This design was run with modified .lib files in place of the original ASAP7 PDK's. Gate delays, capacitances and power were changed (see the excerpt below), so these are not the results of the original ASAP7. The PDK's .lef, .gds and wire RC files are unchanged.

File: config.mk
export PLATFORM = asap7
export DESIGN_NAME = arm_mc_controller
export DESIGN_NICKNAME = d
export VERILOG_FILES = /design/src/rtl/arm_mc_controller.sv
export SDC_FILE = /design/constraint.sdc
export NUM_CORES = 1
export LEC_CHECK = 0
export ABC_AREA = 1
export BUFFER_PORTS_ARGS = -buffer_cell BUFx2_ASAP7_75t_R
export CORE_MARGIN = 1
export CORE_UTILIZATION = 35
export CORNER = TC
export CTS_BUF_LIST = BUFx8_ASAP7_75t_R
export DETAILED_ROUTE_END_ITERATION = 8
export SLEW_MARGIN = 20
export SYNTH_ARGS = -nofsm -noshare
export SYNTH_HDL_FRONTEND = slang
export SYNTH_SLANG_ARGS = --single-unit
export TC_NLDM_LIB_FILES = /design/modified/asap7sc7p5t_AO_RVT_TT_nldm_211120.lib /design/modified/asap7sc7p5t_INVBUF_RVT_TT_nldm_220122.lib /design/modified/asap7sc7p5t_OA_RVT_TT_nldm_211120.lib /design/modified/asap7sc7p5t_SIMPLE_RVT_TT_nldm_211120.lib /design/modified/asap7sc7p5t_SEQ_RVT_TT_nldm_220123.lib
export TNS_END_PERCENT = 50
File: constraint.sdc
# times in ps, capacitances in fF
create_clock -name clk -period 460 [get_ports clk]
set_input_delay 46 -clock clk [delete_from_list [all_inputs] [get_ports clk]]
set_output_delay 46 -clock clk [all_outputs]
set_load 0.5 [all_outputs]
File: src/rtl/arm_mc_controller.sv
// Purpose : multicycle control FSM for the 32-bit ARM-subset datapath (flags, CondEx, enables, mux selects).
// Latency : DP 4, LDR 5, STR 4, B 3, undefined 2 cycles per instruction; outputs are Moore (state + cx).
// Backpress: none; the FSM advances every cycle, and write enables are forced low while rst_n is low.
//
// Ports:
//   clk, rst_n               clock (rising edge), asynchronous active-low reset
//   Op, Funct, Rd, Cond      instruction fields from the instruction register
//   ALUFlag                  {N,Z,C,V} from the ALU, sampled at the end of execute states
//   ALUControl               00 ADD, 01 SUB, 10 AND, 11 OR
//   PCWrite/MemWrite/RegWrite/IRWrite   write enables
//   AdrSrc, ALUSrcA, ALUSrcB, ResultSrc, ImmSrc, RegSrc   datapath mux selects
//   Flags                    architectural {N,Z,C,V}
//   Undef                    undefined-instruction indicator
//
// Build option: define CTRL_UNDEF_TRAP_EN to trap undefined instructions in a sticky HALT state.
module arm_mc_controller (
  input  logic       clk,
  input  logic       rst_n,
  input  logic [1:0] Op,
  input  logic [5:0] Funct,
  input  logic [3:0] Rd,
  input  logic [3:0] Cond,
  input  logic [3:0] ALUFlag,
  output logic [1:0] ALUControl,
  output logic       PCWrite,
  output logic       MemWrite,
  output logic       RegWrite,
  output logic       IRWrite,
  output logic       AdrSrc,
  output logic       ALUSrcA,
  output logic [1:0] ALUSrcB,
  output logic [1:0] ResultSrc,
  output logic [1:0] ImmSrc,
  output logic [1:0] RegSrc,
  output logic [3:0] Flags,
  output logic       Undef
);

  typedef enum logic [3:0] {
    S_FETCH    = 4'd0,
    S_DECODE   = 4'd1,
    S_MEMADR   = 4'd2,
    S_MEMREAD  = 4'd3,
    S_MEMWRITE = 4'd4,
    S_MEMWB    = 4'd5,
    S_EXECR    = 4'd6,
    S_EXECI    = 4'd7,
    S_ALUWB    = 4'd8,
    S_BRANCH   = 4'd9,
    S_HALT     = 4'd10
  } state_t;

  state_t     state, state_nxt;
  logic       cx;
  logic [3:0] flags_q;

  logic       cmd_ok;
  logic [1:0] cmd_alu;
  logic       cmd_arith;

  logic       pcw_s, memw_s, regw_s, irw_s;

  // Condition-code evaluation against the stored flags.
  function automatic logic condex(input logic [3:0] c, input logic [3:0] f);
    logic n, z, cf, v;
    logic r;
    {n, z, cf, v} = f;
    case (c)
      4'b0000: r = z;
      4'b0001: r = !z;
      4'b0010: r = cf;
      4'b0011: r = !cf;
      4'b0100: r = n;
      4'b0101: r = !n;
      4'b0110: r = v;
      4'b0111: r = !v;
      4'b1000: r = cf & !z;
      4'b1001: r = !cf | z;
      4'b1010: r = (n == v);
      4'b1011: r = (n != v);
      4'b1100: r = !z & (n == v);
      4'b1101: r = z | (n != v);
      4'b1110: r = 1'b1;
      default: r = 1'b0;
    endcase
    return r;
  endfunction

  always_comb begin
    cmd_ok    = 1'b1;
    cmd_alu   = 2'b00;
    cmd_arith = 1'b0;
    case (Funct[4:1])
      4'b0100: begin cmd_alu = 2'b00; cmd_arith = 1'b1; end
      4'b0010: begin cmd_alu = 2'b01; cmd_arith = 1'b1; end
      4'b0000: cmd_alu = 2'b10;
      4'b1100: cmd_alu = 2'b11;
      default: cmd_ok = 1'b0;
    endcase
  end

  // State register
  always_ff @(posedge clk or negedge rst_n) begin
    if (!rst_n) state <= S_FETCH;
    else        state <= state_nxt;
  end

  // cx folds the condition check and, for data-processing, cmd support,
  // so a single bit gates every write of the instruction in flight.
  always_ff @(posedge clk or negedge rst_n) begin
    if (!rst_n) begin
      cx <= 1'b0;
    end else if (state == S_DECODE) begin
      cx <= condex(Cond, flags_q) & ((Op != 2'b00) | cmd_ok);
    end
  end

  // Flags register: only written at the end of a data-processing execute.
  always_ff @(posedge clk or negedge rst_n) begin
    if (!rst_n) begin
      flags_q <= 4'b0000;
    end else if ((state == S_EXECR || state == S_EXECI) && cx && Funct[0]) begin
      if (cmd_arith) flags_q <= ALUFlag;
      else           flags_q[3:2] <= ALUFlag[3:2];
    end
  end

  // Next-state logic
  always_comb begin
    state_nxt = S_FETCH;
    case (state)
      S_FETCH:  state_nxt = S_DECODE;
      S_DECODE: begin
        case (Op)
          2'b00: begin
`ifdef CTRL_UNDEF_TRAP_EN
            if (!cmd_ok)        state_nxt = S_HALT;
            else if (Funct[5])  state_nxt = S_EXECI;
            else                state_nxt = S_EXECR;
`else
            state_nxt = Funct[5] ? S_EXECI : S_EXECR;
`endif
          end
          2'b01:   state_nxt = S_MEMADR;
          2'b10:   state_nxt = S_BRANCH;
          default: begin
`ifdef CTRL_UNDEF_TRAP_EN
            state_nxt = S_HALT;
`else
            state_nxt = S_FETCH;
`endif
          end
        endcase
      end
      S_MEMADR:   state_nxt = Funct[0] ? S_MEMREAD : S_MEMWRITE;
      S_MEMREAD:  state_nxt = S_MEMWB;
      S_MEMWB:    state_nxt = S_FETCH;
      S_MEMWRITE: state_nxt = S_FETCH;
      S_EXECR:    state_nxt = S_ALUWB;
      S_EXECI:    state_nxt = S_ALUWB;
      S_ALUWB:    state_nxt = S_FETCH;
      S_BRANCH:   state_nxt = S_FETCH;
      S_HALT:     state_nxt = S_HALT;
      default:    state_nxt = S_FETCH;
    endcase
  end

  // Moore outputs
  always_comb begin
    ALUControl = 2'b00;
    pcw_s      = 1'b0;
    memw_s     = 1'b0;
    regw_s     = 1'b0;
    irw_s      = 1'b0;
    AdrSrc     = 1'b0;
    ALUSrcA    = 1'b0;
    ALUSrcB    = 2'b00;
    ResultSrc  = 2'b00;
    case (state)
      S_FETCH: begin
        irw_s     = 1'b1;
        pcw_s     = 1'b1;
        ALUSrcA   = 1'b1;
        ALUSrcB   = 2'b10;
        ResultSrc = 2'b10;
      end
      S_DECODE: begin
        ALUSrcA   = 1'b1;
        ALUSrcB   = 2'b10;
        ResultSrc = 2'b10;
      end
      S_MEMADR:   ALUSrcB = 2'b01;
      S_MEMREAD:  AdrSrc  = 1'b1;
      S_MEMWRITE: begin
        AdrSrc = 1'b1;
        memw_s = cx;
      end
      S_MEMWB: begin
        ResultSrc = 2'b01;
        regw_s    = cx & (Rd != 4'd15);
        pcw_s     = cx & (Rd == 4'd15);
      end
      S_EXECR: ALUControl = cmd_alu;
      S_EXECI: begin
        ALUSrcB    = 2'b01;
        ALUControl = cmd_alu;
      end
      S_ALUWB: begin
        regw_s = cx & (Rd != 4'd15);
        pcw_s  = cx & (Rd == 4'd15);
      end
      S_BRANCH: begin
        ALUSrcB   = 2'b01;
        ResultSrc = 2'b10;
        pcw_s     = cx;
      end
      default: ;
    endcase
  end

  // Reset parks the FSM in FETCH, whose enables are active; mask them while
  // rst_n is low so nothing is written during or at the edge of reset.
  assign PCWrite  = pcw_s  & rst_n;
  assign MemWrite = memw_s & rst_n;
  assign RegWrite = regw_s & rst_n;
  assign IRWrite  = irw_s  & rst_n;

  assign ImmSrc = Op;
  assign RegSrc = {Op == 2'b01, Op == 2'b10};
  assign Flags  = flags_q;

`ifdef CTRL_UNDEF_TRAP_EN
  assign Undef = (state == S_HALT);
`else
  assign Undef = 1'b0;
`endif

endmodule

File: asap7_excerpts/config.mk
# Some lines of asap7/config.mk
# The design's config.mk overrides what is set with ?=.
export DONT_USE_CELLS          = *x1p*_ASAP7* *xp*_ASAP7*
export DONT_USE_CELLS          += SDF* ICG*
export PLACE_DENSITY ?= 0.60
export MIN_ROUTING_LAYER       ?= M2
export MIN_CLK_ROUTING_LAYER   ?= M4
export MAX_ROUTING_LAYER       ?= M7
File: asap7_excerpts/tech.lef
# Some lines of asap7/lef/asap7_tech_1x_201209.lef
LAYER M2
  TYPE ROUTING ;
  DIRECTION HORIZONTAL ;
  WIDTH 0.018 ;
  PITCH 0.045 0.036 ;
END M2
LAYER M3
  TYPE ROUTING ;
  DIRECTION VERTICAL ;
  PITCH 0.036 ;
  WIDTH 0.018 ;
END M3
LAYER M4
  TYPE ROUTING ;
  DIRECTION HORIZONTAL ;
  PITCH 0.048 ;
  WIDTH 0.024 ;
END M4
LAYER M5
  TYPE ROUTING ;
  DIRECTION VERTICAL ;
  PITCH 0.048 ;
  WIDTH 0.024 ;
END M5
LAYER M6
  TYPE ROUTING ;
  DIRECTION HORIZONTAL ;
  PITCH 0.064 ;
  WIDTH 0.032 ;
END M6
LAYER M7
  TYPE ROUTING ;
  DIRECTION VERTICAL ;
  PITCH 0.064 ;
  WIDTH 0.032 ;
  TYPE ROUTING ;
  DIRECTION VERTICAL ;
END M7
# Some lines of asap7/lef/asap7sc7p5t_28_R_1x_220121a.lef
SITE asap7sc7p5t
  CLASS CORE ;
  SIZE 0.054 BY 0.270 ;
END asap7sc7p5t
File: asap7_excerpts/setRC.tcl
# Some lines of asap7/setRC.tcl
# Resistance in kohm and capacitance in fF, per um of wire. Final timing uses extracted values instead.
set_layer_rc -layer M2 -resistance 4.62311E-02 -capacitance 1.84542E-01
set_layer_rc -layer M3 -resistance 3.63251E-02 -capacitance 1.53955E-01
set_layer_rc -layer M4 -resistance 2.03083E-02 -capacitance 1.89434E-01
set_layer_rc -layer M5 -resistance 1.93005E-02 -capacitance 1.71593E-01
set_layer_rc -layer M6 -resistance 1.18619E-02 -capacitance 1.76146E-01
set_layer_rc -layer M7 -resistance 1.25311E-02 -capacitance 1.47030E-01
set_wire_rc -signal -resistance 3.23151E-02 -capacitance 1.73323E-01
set_wire_rc -clock -resistance 5.13971E-02 -capacitance 1.44549E-01
File: asap7_excerpts/modified/cells.lib
/* Modified .lib (not the original ASAP7 values) */
/* An excerpt, not the whole library; the values are the modified ones that the flow read. It holds,
   for a selection of cell families, the type with the most total area after synthesis (run 1). Some
   cells of the worst setup path after layout (run 1) are included. Some of that path's arcs have
   their delay table, with only the index points near the path's slews and loads. Of an arc's
   conditions, only those that set its delay on the path are kept. The other tables are samples, cut
   to their first index points. Units and nominal conditions, the same in each file, are given once.
   Other cells, attributes and tables are omitted. */
/* /design/modified/asap7sc7p5t_AO_RVT_TT_nldm_211120.lib (modified) */
library (asap7sc7p5t_AO_RVT_TT_nldm_211120) {
  delay_model : table_lookup;
  capacitive_load_unit (1,ff);
  leakage_power_unit : "1pW";
  time_unit : "1ps";
  voltage_unit : "1V";
  input_threshold_pct_fall : 50;
  input_threshold_pct_rise : 50;
  nom_voltage : 0.7;
  output_threshold_pct_fall : 50;
  output_threshold_pct_rise : 50;
  slew_lower_threshold_pct_fall : 10;
  slew_lower_threshold_pct_rise : 10;
  slew_upper_threshold_pct_fall : 90;
  slew_upper_threshold_pct_rise : 90;
  lu_table_template (delay_template_7x7_x1) {
    variable_1 : input_net_transition;
    variable_2 : total_output_net_capacitance;
  }
  power_lut_template (power_template_7x7_x1) {
    variable_1 : input_transition_time;
    variable_2 : total_output_net_capacitance;
  }
  cell (AOI21x1_ASAP7_75t_R) {
    area : 0.11664;
    leakage_power () {
      value : 86.3321;
    }
    pin (Y) {
      direction : output;
      function : "(!A1 * !B) + (!A2 * !B)";
      max_capacitance : 23.04;
      timing () {
        related_pin : "B";
        timing_sense : negative_unate;
        timing_type : combinational;
        when : "(A1 * !A2)";
        cell_rise (delay_template_7x7_x1) {
          index_1 ("5, 10, 20");
          index_2 ("0.72, 1.44, 2.88");
          values ( \
            "8.32364, 10.6675, 15.2629", \
            "9.52082, 11.9072, 16.5336", \
            "12.0533, 14.5177, 19.0911" \
          );
        }
      }
      internal_power () {
        related_pin : "B";
        when : "(!A1 * !A2)";
        rise_power (power_template_7x7_x1) {
          index_1 ("5, 10, 20");
          index_2 ("0.36, 0.72");
          values ( \
            "0.139511, 0.141682", \
            "0.136352, 0.139052", \
            "0.136208, 0.136174" \
          );
        }
      }
    }
    pin (A1) {
      direction : input;
      capacitance : 0.990143;
    }
    pin (A2) {
      direction : input;
      capacitance : 0.857327;
    }
    pin (B) {
      direction : input;
      capacitance : 1.00959;
    }
  }
}
/* /design/modified/asap7sc7p5t_INVBUF_RVT_TT_nldm_220122.lib (modified) */
library (asap7sc7p5t_INVBUF_RVT_TT_nldm_211120) {
  lu_table_template (delay_template_7x7_x1) {
    variable_1 : input_net_transition;
    variable_2 : total_output_net_capacitance;
  }
  power_lut_template (power_template_7x7_x1) {
    variable_1 : input_transition_time;
    variable_2 : total_output_net_capacitance;
  }
  cell (BUFx2_ASAP7_75t_R) {
    area : 0.0729;
    leakage_power () {
      value : 111.869;
    }
    pin (Y) {
      direction : output;
      function : "A";
      max_capacitance : 92.16;
      timing () {
        related_pin : "A";
        timing_sense : positive_unate;
        timing_type : combinational;
        cell_fall (delay_template_7x7_x1) {
          index_1 ("5, 10, 20");
          index_2 ("1.44, 2.88, 5.76");
          values ( \
            "14.2211, 16.5686, 20.621", \
            "15.5188, 17.883, 21.9358", \
            "18.3524, 20.6507, 24.6519" \
          );
        }
      }
    }
    pin (A) {
      direction : input;
      capacitance : 0.582364;
    }
  }
  cell (INVx1_ASAP7_75t_R) {
    area : 0.04374;
    leakage_power () {
      value : 27.1142;
    }
    pin (Y) {
      direction : output;
      function : "!A";
      max_capacitance : 46.08;
      timing () {
        related_pin : "A";
        timing_sense : negative_unate;
        timing_type : combinational;
        cell_fall (delay_template_7x7_x1) {
          index_1 ("10, 20, 40");
          index_2 ("0.72, 1.44, 2.88");
          values ( \
            "5.32198, 7.01012, 10.2374", \
            "6.97321, 9.22827, 12.6972", \
            "9.15561, 12.2976, 16.9624" \
          );
        }
      }
      internal_power () {
        related_pin : "A";
        rise_power (power_template_7x7_x1) {
          index_1 ("5, 10");
          index_2 ("0.72, 1.44, 2.88");
          values ( \
            "0.0838874, 0.0860823, 0.0875651", \
            "0.0802035, 0.0822742, 0.0829083" \
          );
        }
      }
    }
    pin (A) {
      direction : input;
      capacitance : 0.489743;
    }
  }
}
/* /design/modified/asap7sc7p5t_OA_RVT_TT_nldm_211120.lib (modified) */
library (asap7sc7p5t_OA_RVT_TT_nldm_211120) {
  lu_table_template (delay_template_7x7_x1) {
    variable_1 : input_net_transition;
    variable_2 : total_output_net_capacitance;
  }
  cell (OA21x2_ASAP7_75t_R) {
    area : 0.10206;
    leakage_power () {
      value : 186.713;
    }
    pin (Y) {
      direction : output;
      function : "(A1 * B) + (A2 * B)";
      max_capacitance : 92.16;
      timing () {
        related_pin : "A1";
        timing_sense : positive_unate;
        timing_type : combinational;
        cell_rise (delay_template_7x7_x1) {
          index_1 ("10, 20");
          index_2 ("1.44, 2.88");
          values ( \
            "27.964, 32.5214", \
            "32.0575, 36.5457" \
          );
        }
      }
    }
    pin (A1) {
      direction : input;
      capacitance : 0.449294;
    }
    pin (A2) {
      direction : input;
      capacitance : 0.473762;
    }
    pin (B) {
      direction : input;
      capacitance : 0.46385;
    }
  }
}
/* /design/modified/asap7sc7p5t_SIMPLE_RVT_TT_nldm_211120.lib (modified) */
library (asap7sc7p5t_SIMPLE_RVT_TT_nldm_211120) {
  lu_table_template (delay_template_7x7_x1) {
    variable_1 : input_net_transition;
    variable_2 : total_output_net_capacitance;
  }
  cell (AND2x4_ASAP7_75t_R) {
    area : 0.1458;
    pin (Y) {
      direction : output;
      function : "(A * B)";
      max_capacitance : 184.32;
      timing () {
        related_pin : "A";
        timing_sense : positive_unate;
        timing_type : combinational;
        cell_fall (delay_template_7x7_x1) {
          index_1 ("20, 40");
          index_2 ("2.88, 5.76");
          values ( \
            "25.7394, 28.9691", \
            "32.7034, 35.9308" \
          );
        }
      }
    }
    pin (A) {
      direction : input;
      capacitance : 1.02282;
    }
    pin (B) {
      direction : input;
      capacitance : 0.986417;
    }
  }
  cell (AND3x1_ASAP7_75t_R) {
    area : 0.08748;
    leakage_power () {
      value : 61.4636;
    }
    pin (Y) {
      direction : output;
      function : "(A * B * C)";
      max_capacitance : 46.08;
    }
    pin (A) {
      direction : input;
      capacitance : 0.589755;
    }
    pin (B) {
      direction : input;
      capacitance : 0.553015;
    }
    pin (C) {
      direction : input;
      capacitance : 0.55229;
    }
  }
  cell (NAND2x1_ASAP7_75t_R) {
    area : 0.08748;
    leakage_power () {
      value : 92.1479;
    }
    pin (Y) {
      direction : output;
      function : "(!A) + (!B)";
      max_capacitance : 46.08;
      timing () {
        related_pin : "A";
        timing_sense : negative_unate;
        timing_type : combinational;
        cell_rise (delay_template_7x7_x1) {
          index_1 ("5, 10");
          index_2 ("0.72, 1.44, 2.88");
          values ( \
            "13.0751, 16.81, 24.0947", \
            "15.2365, 19.094, 26.3544" \
          );
        }
      }
    }
    pin (A) {
      direction : input;
      capacitance : 0.802048;
    }
    pin (B) {
      direction : input;
      capacitance : 0.802168;
    }
  }
  cell (NOR2x1_ASAP7_75t_R) {
    area : 0.08748;
    leakage_power () {
      value : 61.5471;
    }
    pin (Y) {
      direction : output;
      function : "(!A * !B)";
      max_capacitance : 46.08;
      timing () {
        related_pin : "A";
        timing_sense : negative_unate;
        timing_type : combinational;
        cell_fall (delay_template_7x7_x1) {
          index_1 ("40, 80, 160");
          index_2 ("0.72, 1.44, 2.88");
          values ( \
            "20.8256, 25.2884, 32.2747", \
            "28.1594, 33.8198, 43.4682", \
            "38.0595, 45.8258, 58.9541" \
          );
        }
      }
    }
    pin (A) {
      direction : input;
      capacitance : 1.07146;
    }
    pin (B) {
      direction : input;
      capacitance : 1.08838;
    }
  }
  cell (OR3x1_ASAP7_75t_R) {
    area : 0.08748;
    leakage_power () {
      value : 100.762;
    }
    pin (Y) {
      direction : output;
      function : "(A) + (B) + (C)";
      max_capacitance : 46.08;
      timing () {
        related_pin : "A";
        timing_sense : positive_unate;
        timing_type : combinational;
        cell_rise (delay_template_7x7_x1) {
          index_1 ("5, 10");
          index_2 ("0.72, 1.44");
          values ( \
            "11.1759, 13.7466", \
            "12.5835, 15.1493" \
          );
        }
      }
    }
    pin (A) {
      direction : input;
      capacitance : 0.550103;
    }
    pin (B) {
      direction : input;
      capacitance : 0.514348;
    }
    pin (C) {
      direction : input;
      capacitance : 0.514614;
    }
  }
  cell (TIEHIx1_ASAP7_75t_R) {
    area : 0.04374;
    leakage_power () {
      value : 0.99959;
    }
    pin (H) {
      direction : output;
      function : "1";
    }
  }
}
/* /design/modified/asap7sc7p5t_SEQ_RVT_TT_nldm_220123.lib (modified) */
library (asap7sc7p5t_SEQ_RVT_TT_nldm_220123) {
  lu_table_template (delay_template_7x7) {
    variable_1 : input_net_transition;
    variable_2 : total_output_net_capacitance;
  }
  power_lut_template (passive_power_template_7x1) {
    variable_1 : input_transition_time;
  }
  cell (DFFASRHQNx1_ASAP7_75t_R) {
    area : 0.37908;
    leakage_power () {
      value : 207.76;
    }
    pin (QN) {
      direction : output;
      function : "IQN";
      max_capacitance : 46.08;
      timing () {
        related_pin : "CLK";
        timing_sense : non_unate;
        timing_type : rising_edge;
        cell_rise (delay_template_7x7) {
          index_1 ("5, 10");
          index_2 ("1.44, 2.88, 5.76");
          values ( \
            "42.9192, 49.4012, 60.1226", \
            "44.2287, 50.7151, 61.4372" \
          );
        }
      }
    }
    pin (CLK) {
      direction : input;
      capacitance : 0.532334;
      internal_power () {
        when : "(!D * !RESETN * !SETN * !QN)";
        rise_power (passive_power_template_7x1) {
          index_1 ("5, 10, 20");
          values ( \
            "0.261674, 0.258826, 0.254043" \
          );
        }
      }
    }
    pin (D) {
      direction : input;
      capacitance : 0.645931;
    }
    pin (RESETN) {
      direction : input;
      capacitance : 0.850758;
    }
    pin (SETN) {
      direction : input;
      capacitance : 1.24137;
    }
    ff (IQN,IQNN) {
      clear : "!SETN";
      clocked_on : "CLK";
      next_state : "!D";
      preset : "!RESETN";
    }
  }
}
(results with the modified .lib)
# Word level (Yosys, flattened, before mapping)
# Cells that the tools add are included.
# totals
word_cells	88
input_bits	22
register_bits	9
output_inout_bits	21
# op_classes
bitwise_logic	12
n_reduce_logical	21
n_mux	18
n_eq_ne	33
# op_table
operator	count
$eq 4x4->1 const B	12
$eq 4x3->1 const B	9
$pmux 4 s6	1
$eq 4x2->1 const B	5
$pmux 1 s15	1
$logic_not 4->1	3
$pmux 4 s3	1
$reduce_or 2->1	5
$and 1x1->1	9
$mux 1	9
$eq 4x1->1 const B	2
$pmux 2 s2	2
$pmux 2 s3	1
$reduce_or 3->1	2
$logic_not 1->1	4
$ne 4x4->1 const B	1
$reduce_or 4->1	1
$mux 3	1
$or 1x1->1	3
$pmux 1 s3	1
$eq 2x1->1 const B	1
$eq 2x2->1 const B	1
$logic_and 1x1->1	2
$logic_not 2->1	1
6 further kinds	6

# Longest topological paths before layout
# Gate-level depths: netlist (run 1).
# depth
ltp_word	5
ltp_mapped	10
depth_no_buf	10

# Worst setup path after synthesis (run 1)
# No wires, ideal clock.
# synth_timing
path_kind	register to output
from	reg state[1]
to	out PCWrite
n_path_buf	0
path_stages_with_launch	9
required_time_ps	414.0
arrival_time_ps	166.3
path_slack_ps	247.7
path_cell_list	DFFASRHQNx1 > INVx4 > NOR2x1 > AND2x4 > AOI21x1 > OA21x2 > INVx1 > AOI21x1 > INVx2
# synth_between
elab_chain_cells	4
word_cells_on_any_way	7
classes_between	eq/ne: 3; mux: 1; bitwise: 1; reduce/logical: 2
# synth_lines
element	line_no	source
from (decl)	53	state_t state, state_nxt;
from (signal assigned)	105	else state <= state_nxt;
$eq 4x4->1 or $eq 4x3->1 (tied branches)	179	case (state)
$reduce_or 2->1 (no line)	-	
$pmux 1 s3 *	179	
$and 1x1->1 *	223	assign PCWrite = pcw_s & rst_n;
to (decl)	25	output logic PCWrite,
# Mark *: on every way between the ends. The rest lies on a longest branch, timed or not.

# Final worst setup path (run 1)
# layout_timing
from	reg state[0]
to	out PCWrite
# The elaborated chain is that of the path after synthesis.

# Use of the excerpt's cells after synthesis (run 1)
# synth_cells_by_type
cell_type	count	area_um2
DFFASRHQNx1	9	3.412
AOI21x1	25	2.916
INVx1	36	1.575
NOR2x1	13	1.137
NAND2x1	11	0.962
AND3x1	9	0.787
OA21x2	6	0.612
BUFx2	5	0.364
OR3x1	4	0.350
AND2x4	2	0.292
TIEHIx1	1	0.044
types not in the excerpt (19)	34	3.543
all cells	155	15.994

# Cell delays on the worst setup path of the routed design (run 1)
# With extracted wires. A load is pins plus wire; the timer also models wire resistance, so a delay can differ from the table's value at that load.
# layout_path_start
path_kind	register to output
launch_clock_arrival_ps	31.9
# layout_path_arcs
cell_type	arc	edge_in_out	wire_delay_in_ps	in_slew_ps	load_cap_fF	arc_delay_ps	out_arrival_ps
DFFASRHQNx1	CLK to QN	rise to rise	0.0	8.4	4.55	56.4	88.3
NOR2x1	A to Y	rise to fall	0.3	42.2	2.68	31.8	120.4
AND2x4	A to Y	fall to fall	0.1	34.2	1.69	29.3	149.8
AOI21x1	B to Y	fall to rise	0.1	8.7	1.00	10.1	160.1
OA21x2	A1 to Y	rise to rise	0.1	15.2	0.52	27.2	187.3
INVx1	A to Y	rise to fall	0.0	10.7	0.94	5.9	193.3
AOI21x1	A2 to Y	fall to rise	0.1	6.4	1.00	9.5	202.9
INVx2	A to Y	rise to fall	0.1	14.0	0.60	4.5	207.4
BUFx2	A to Y	fall to fall	0.0	3.9	0.64	12.6	220.1
# layout_capture
arrival_time_ps	220.1
required_time_ps	414.0
path_slack_ps	193.9

(results with the modified .lib)
==> flow_summary.ini, run 1 <==
[clocking]
clockBufferDepth = 2
root_buffer = BUFx8
clock_sinks = 9
holdBufCountCts = 0
cts_setup_buffers = 0
cts_max_level = 1
cts_buffers = 3
ctsResizeCount = 0
clkLatencyLatePin_ps = 32
path_clk_slew_ps = 8
cts_tree = done

[final_layout]
final_area_um2 = 20.7
antenna_cells = 0
syn_to_final_growth_pct = 29.3
final_layout_size_suffix_gt1_frac = 0.373
layout_common_cells = BUFx2, INVx1, AOI21x1, NOR2x1, NAND2x1
nNetsFinal = 224
layout_commonest_cell = BUFx2

[run_status]
outcome = finished clean

[power_and_ir_drop]
peakVddDrop_mv = 1.99
p_sw_frac = 0.473
p_sw_mw = 0.0814
total_power_mw = 0.172
p_clk_frac = 0.152
leakage_nw = 12.0
power_density_nw_per_um2 = 8330
pwr-share-seq = 0.263
combPwrFrac = 0.585
intPower_mw = 0.0907

[global_route]
grt_pass1_wl_um = 506
grt_overflow = 0
grt_pass1_vias = 1210
grt_start_max_net_pins = 12
gr-usage-all-layers = 0.0501

[placed_design]
gp_congestion = 0.479
port-buffer-count = 41
dpl_cell_area_um2 = 20.1
dp_hpwl_um = 260
dp_slack_ps = 228

[detailed_routing]
drt-pass1-iter-count = 2
ant_nets = 0
via_per_inst = 5.14
drt-total-wl_um = 296
post_drt_wl_per_cell_um = 1.19
vias = 1281
drc = 0
drt-initial-drc-count = 18

[flow_run]
drv_cap = 0

[sta]
timing.slew.headroom = 0.865
slew_viol_final = 0
finalSetupTns_ps = 0
hold_viol = 0
tightest_slew_ps = 43.3
min_period_ps = 266
fmax_ghz = 3.76
setup_slack_ps = 194
period_share = 0.579
setup_violations = 0
grt_setup_unrepaired = no
finClkSkew_ps = 0.739

[floorplan]
dieArea_um2 = 76.7
initial_core_util = 0.369
rows = 24
core_area_um2 = 43.4
boundaryPins = 43
die_h_um = 8.76
die_w_um = 8.76

[worst_setup_path]
arrival_ps = 220
cp_max_fo = 7
cp.required_ps = 414
cp-start-kind = register
critPathCaptureType = output pin
crit_type = reg2out

[synth]
ys_ff_latch = 9
ys_warn_count = 1
yosysSeqAreaShare = 0.213
avgSynthCellArea_um2 = 0.103
synth_cell_type_count = 30
syn_inst = 155
syn-cell-area_um2 = 16.0

[min_path]
hold_class = in2async
## flip-flops by register name (all words and copies together), names as in the netlist
name / count
Flags: 4
cx: 1
state: 4
## through the flow
step	hold slack [ps]	utilization	instances
2_1_floorplan	29.9	-	163
3_3_place_gp	51.0	0.463	245
3_5_place_dp	50.5	0.463	245
4_1_cts	18.0	0.476	249
5_1_grt	19.3	0.476	249
6_report	18.1	0.476	249
## power groups by stage
stage / sequential (mW) / clock, mW / combinational [mW]
floorplan: 0.0444 / 0 / 0.0774
global placement: 0.0456 / 0 / 0.102
detailed placement: 0.0457 / 0 / 0.102
CTS: 0.0454 / 0.0266 / 0.102
global route: 0.0463 / 0.0278 / 0.108
finish: 0.0452 / 0.0262 / 0.101
## final timing paths
check	startpoint	endpoint	slack, ps	depth (start not counted)
max	state[0]	PCWrite	194	8
min	rst_n	cx	18	1
max reg2reg	state[0]	state[2]	269	5
min reg2reg	Flags[1]	Flags[1]	62	3
max in group asynchronous	rst_n	Flags[2]	433	1
min in group clk	ALUFlag[0]	Flags[0]	27	3
## layer usage
layer / share of wire / vias to the layer above / wire length (µm) / global-route usage
M5: 0.074 / 0 / 22 / 0.0202
M3: 0.43 / 68 / 126 / 0.0916
M2: 0.40 / 624 / 119 / 0.110
M7: 0 / - / 0 / 0
M1: - / 562 / - / -
M6: 0 / 0 / 0 / 0
M4: 0.091 / 27 / 27 / 0.0236
## Yosys cell counts
cell         number  area share
AND2x2            6       0.033
AND2x4            2       0.018
AND3x1            9       0.049
AND3x2            1      0.0064
AND3x4            1       0.013
AND4x1            1      0.0064
AO21x1            2       0.011
AO21x2            2       0.013
AO221x2           1       0.010
AO31x2            1       0.015
AOI211x1          1       0.011
AOI21x1          25        0.18
AOI221x1          1       0.013
BUFx2             5       0.023
BUFx4f            1      0.0073
BUFx6f            1      0.0091
DFFASRHQNx1       9        0.21
INVx1            36       0.098
INVx2             7       0.026
INVx4             1      0.0055
NAND2x1          11       0.060
NAND3x1           1       0.010
NOR2x1           13       0.071
OA211x2           1      0.0073
OA21x2            6       0.038
OR2x2             2       0.011
OR3x1             4       0.022
OR4x1             2       0.013
TIEHIx1           1      0.0027
TIELOx1           1      0.0027
## cell type report
class	count	area, µm²
clock inverters	1	0.0437
clock buffers	3	0.525
multi-input cells	93	9.80
tie cells	10	0.437
flip-flops and latches	9	3.41
repair buffers	41	2.99
fillers	272	22.7
well taps	48	1.40
inverters	44	2.07
## critical path, cell delays in order, from the launching register on
cell and delay, ps:
DFFASRHQNx1 56, NOR2x1 32, AND2x4 29, AOI21x1 10, OA21x2 27, INVx1 6
AOI21x1 10, INVx2 5, BUFx2 13
## cells by family (layout without fill, tap and decap cells)
logic type	Yosys count	count (layout)	share of synthesized area
buffers and inverters	51	89	0.169
DFF	9	9	0.213
and+or+nand+nor	53	53	0.313
AOI/OAI and AO/OA	40	40	0.300
other	2	10	0.00547
Power figures use the tool's default switching activity.
==> run 2: changes to the inputs <==
==> constraint.sdc (replaced) <==
# times in ps, capacitances in fF
create_clock -name clk -period 270 [get_ports clk]
set_input_delay 27 -clock clk [delete_from_list [all_inputs] [get_ports clk]]
set_output_delay 27 -clock clk [all_outputs]
set_load 0.5 [all_outputs]
(results with the modified .lib)
==> flow_summary.ini, run 2 (synthesis results as in run 1) <==
[clocking]
cts_setup_buffers = 0
path_clk_slew_ps = 8
ctsResizeCount = 0
clkLatencyLatePin_ps = 32
cts_max_level = 1
clock_sinks = 9
clockBufferDepth = 2
cts_buffers = 3
holdBufCountCts = 1
root_buffer = BUFx8
cts_tree = done

[worst_setup_path]
cp_max_fo = 7
cp-start-kind = register
cpPeakStageDelay_ps = 57
critPathCaptureType = output pin
arrival_ps = 222
path_cells = NOR2x1, AND2x4, AOI21x1, OA21x2, INVx1, AOI21x1, INVx2, BUFx2
cp.required_ps = 243
path_buf_inv = 3
crit_top_cell = AOI21x1
critPathTopFamily = simple AND/OR/NAND/NOR gates
crit_type = reg2out
cp_slowest_cell = DFFASRHQNx1

[sta]
min_period_ps = 249
fmax_ghz = 4.02
hold_viol = 0
slew_viol_final = 0
timing.slew.headroom = 0.865
finalSetupTns_ps = 0
setup_violations = 0
tightest_slew_ps = 43.3
period_share = 0.921
setup_slack_ps = 21.4
finClkSkew_ps = 0.753
grt_setup_unrepaired = no

[detailed_routing]
vias = 1296
post_drt_wl_per_cell_um = 1.20
drc = 0
ant_nets = 0
drt-initial-drc-count = 26
via_per_inst = 5.18
m2Wirelength_um = 119
drt-pass1-iter-count = 3
drt-total-wl_um = 299
wl_m3_um = 132
dr_wl_m4_um = 24

[global_route]
gr-usage-all-layers = 0.0515
use_m3 = 0.0916
grt_util_m4 = 0.0241
grt_overflow = 0
top_usage_layer = M2
grt_pass1_vias = 1245
grt_start_max_net_pins = 12
m2_usage = 0.114
grt_pass1_wl_um = 526

[placed_design]
dp_hpwl_um = 266
placed_cells = 245
gp_congestion = 0.479
dp_slack_ps = 55.1
port-buffer-count = 41
dpl_cell_area_um2 = 20.1

[power_and_ir_drop]
peakVddDrop_mv = 3.28
leakage_nw = 12.0
power_density_nw_per_um2 = 14100

[min_path]
hold_class = in2reg

[final_layout]
nNetsFinal = 225
syn_to_final_growth_pct = 29.7
final_area_um2 = 20.7
final_cells = 250
layout_commonest_cell = BUFx2
final_layout_size_suffix_gt1_frac = 0.376
layout_common_cells = BUFx2, INVx1, AOI21x1, NOR2x1, NAND2x1
final_core_util = 0.478
antenna_cells = 0

[floorplan]
boundaryPins = 43
initial_core_util = 0.369
core_area_um2 = 43.4
dieArea_um2 = 76.7
die_w_um = 8.76
rows = 24
die_h_um = 8.76

[run_status]
outcome = finished clean

[flow_run]
drv_cap = 0
[run 2: final cells by class]
cell class,instances,area [µm²]
inverters,44,2.07
flip-flops and latches,9,3.41
multi-input cells,93,9.80
well taps,48,1.40
fillers,264,22.6
clock inverters,1,0.0437
repair buffers,42,3.06
clock buffers,3,0.525
tie cells,10,0.437
[run 2: routing by layer]
layer	vias to the layer above	share of wire
M1	564	-
M4	27	0.080
M5	0	0.074
M3	61	0.44
M7	-	0
M6	0	0
M2	644	0.40
[run 2: worst reg2reg max path: stages, from the launching register on]
cell and delay [ps]:
DFFASRHQNx1 58, NOR2x1 31, AND2x2 33, INVx1 11, OA211x2 40, INVx2 6
[run 2: path summary, 6_finish.rpt]
kind | start | endpoint | slack [ps] | cells after the start
hold / removal | ALUFlag[0] | Flags[0] | 9 | 3
hold reg to reg | Flags[1] | Flags[1] | 62 | 3
setup reg to reg | state[0] | state[2] | 79 | 5
min in group asynchronous | rst_n | cx | 10 | 2
max in group asynchronous | rst_n | Flags[0] | 251 | 2
setup / recovery | state[0] | PCWrite | 21 | 8
[run 2: where the power goes]
group | switching, mW | internal [mW] | total [mW]
Combinational | 0.101 | 0.0702 | 0.172
Sequential | 0.0215 | 0.0558 | 0.0773
Clock | 0.0160 | 0.0287 | 0.0447
[run 2: through the flow]
step | hold slack (ps) | power [mW]
final | 8.63 | 0.294
after CTS | 8.44 | 0.297
after global placement | 32.0 | 0.252
after floorplan | 10.9 | 0.207
after global routing | 8.79 | 0.312
after detailed placement | 31.7 | 0.251
==> run 3: changes to the inputs <==
--- a/config.mk
+++ b/config.mk
@@ -5,7 +5,6 @@
 export SDC_FILE = /design/constraint.sdc
 export NUM_CORES = 1
 export LEC_CHECK = 0
-export ABC_AREA = 1
 export BUFFER_PORTS_ARGS = -buffer_cell BUFx2_ASAP7_75t_R
 export CORE_MARGIN = 1
 export CORE_UTILIZATION = 35
(results with the modified .lib)
==> flow_summary.ini, run 3 <==
[detailed_routing]
vias = 1251
drt-pass1-iter-count = 2
drc = 0
drt-initial-drc-count = 17
drt-total-wl_um = 324
via_per_inst = 5.79
wl_m3_um = 135
post_drt_wl_per_cell_um = 1.50
ant_nets = 0
dr_wl_m4_um = 34
m2Wirelength_um = 126

[final_layout]
final_area_um2 = 18.2
final_layout_size_suffix_gt1_frac = 0.442
multiInputGateArea_um2 = 8.38
final_cells = 216
antenna_cells = 0
layout_common_cells = BUFx2, INVx1, AND3x1, AO21x1, AND2x2
layout_commonest_cell = BUFx2
syn_to_final_growth_pct = 32.0
num-fill-cells = 219
seqCellArea_um2 = 3.41
nNetsFinal = 195

[placed_design]
port-buffer-count = 41
dp_slack_ps = 22.9
gp_congestion = 0.519
dp_hpwl_um = 267
placed_cells = 211
dpl_cell_area_um2 = 17.6

[clocking]
clkLatencyLatePin_ps = 32
clock_sinks = 9
cts_max_level = 1
cts_tree = done
root_buffer = BUFx8
path_clk_slew_ps = 9
clockBufferDepth = 2
cts_buffers = 3

[sta]
finalSetupTns_ps = 0
setup_slack_ps = 24.3
fmax_ghz = 4.07
period_share = 0.910
hold_viol = 0
timing.slew.headroom = 0.784
tightest_slew_ps = 69.2
setup_violations = 0
slew_viol_final = 0
grt_setup_unrepaired = no
min_period_ps = 246
finClkSkew_ps = 0.970

[global_route]
grt_pass1_vias = 1294
grt_start_max_net_pins = 14
gr-usage-all-layers = 0.0626
grt_pass1_wl_um = 547
grt_overflow = 0

[synth]
postSynth.asyncResetShare = 1.00
yosysSeqAreaShare = 0.247
synthMostInstantiatedCell = INVx1
avgSynthCellArea_um2 = 0.107
netlist.area_leader.share = 0.247
ys_warn_count = 1
syn-cell-area_um2 = 13.8
netlist_top_cells_area = DFFASRHQNx1, AND3x1, INVx1
synth_ff_type = DFFASRHQNx1
synth_area_leader_cell = DFFASRHQNx1
synth_common_cells = INVx1, BUFx2, AND3x1
syn_inst = 129
synth_cell_type_count = 26
ys_ff_latch = 9

[run_status]
outcome = finished clean

[floorplan]
boundaryPins = 43
initial_core_util = 0.375
dieArea_um2 = 68.6
core_area_um2 = 36.9
rows = 22
die_w_um = 8.28
die_h_um = 8.28

[worst_setup_path]
path_cells = INVx1, AND2x2, AO21x1, AO22x1, AO21x1, BUFx2
crit_type = reg2out
cpPeakStageDelay_ps = 69
cp.required_ps = 243
arrival_ps = 219
cp_slowest_cell = DFFASRHQNx1
cp-start-kind = register
critPathCaptureType = output pin
cp_max_fo = 13
crit_top_cell = AO21x1

[flow_run]
drv_cap = 0

[power_and_ir_drop]
intPower_mw = 0.172
power_density_nw_per_um2 = 16300
leakage_nw = 11.2
p_clk_frac = 0.153
pwr-share-seq = 0.304
total_power_mw = 0.298
peakVddDrop_mv = 4.52
p_sw_frac = 0.422
combPwrFrac = 0.544
p_sw_mw = 0.126

[min_path]
hold_class = in2async
## run 3: cell types whose count changed in the layout (fill, tap and decap cells not counted), sizes merged, moves of 2 or more
cell and change:
AOI21 -23, AND2 +2, OA211 +5, BUF +2, NOR2 -9, XNOR2 +3
OAI21 +2, NAND2 -4, AO21 +6, AO32 +3, INV -23, AND4 +3
OR3 +2
## run 3: logic make-up (layout without fill, tap and decap cells)
group	Yosys count	in the layout	synth area share
xor gates and xnor gates	4	4	0.0464
and+or+nand+nor	50	50	0.328
DFF	9	9	0.247
other	2	10	0.00633
AOI/OAI and AO/OA	30	30	0.232
buffers and inverters	34	69	0.140
## run 3: final cells by class
cell class	count	share of cell area
Sequential cell	9	0.187
Inverter	21	0.0504
Tap cell	44	0.0703
Tie cell	10	0.0240
Clock buffer	3	0.0288
Clock inverter	1	0.00240
Timing Repair Buffer	44	0.177
Multi-Input combinational cell	84	0.460
## run 3: per-layer routing
metal | GRT usage | part of all wire
M2 | 0.133 | 0.39
M3 | 0.114 | 0.42
M4 | 0.0262 | 0.10
M5 | 0.0345 | 0.083
M6 | 0 | 0
M7 | 0 | 0
## run 3: worst paths after layout
check | startpoint | end | slack (ps) | cells after the start
worst min register to register | state[3] | state[2] | 69 | 2
min in group clk | ALUFlag[1] | Flags[1] | 13 | 2
max in group asynchronous | rst_n | cx | 250 | 2
worst min-delay path | rst_n | Flags[2] | 10 | 2
worst max-delay path | state[2] | PCWrite | 24 | 6
worst max register to register | Flags[3] | cx | 24 | 5
## run 3: what timing repair did
action	in CTS	in global routing
resized for setup	0	0
setup buffers	0	0
hold buffers	1	0
endpoints found under the setup margin	0	0
endpoints found under the hold margin	9	0
## run 3: power by group through the flow
stage	sequential, mW	clock (mW)	combinational [mW]
after global placement	0.0903	0	0.162
final	0.0904	0.0455	0.162
after detailed placement	0.0911	0	0.163
after global routing	0.0927	0.0477	0.175
after CTS	0.0905	0.0462	0.164
after floorplan	0.0753	0	0.143
## run 3: metrics by stage
stage / hold slack [ps] / util
after floorplan: 10.9 / -
after global placement: 32.1 / 0.477
after detailed placement: 32.1 / 0.477
after CTS: 10.5 / 0.494
after global routing: 11.4 / 0.494
final: 9.91 / 0.494
## run 3: worst max-delay path: cells and delay by family, from the launching register on
family                 cells  cell delay [ps]
and+or+nand+nor            1               30
buffers and inverters      2               31
AOI/OAI and AO/OA          3               54
DFF                        1               69
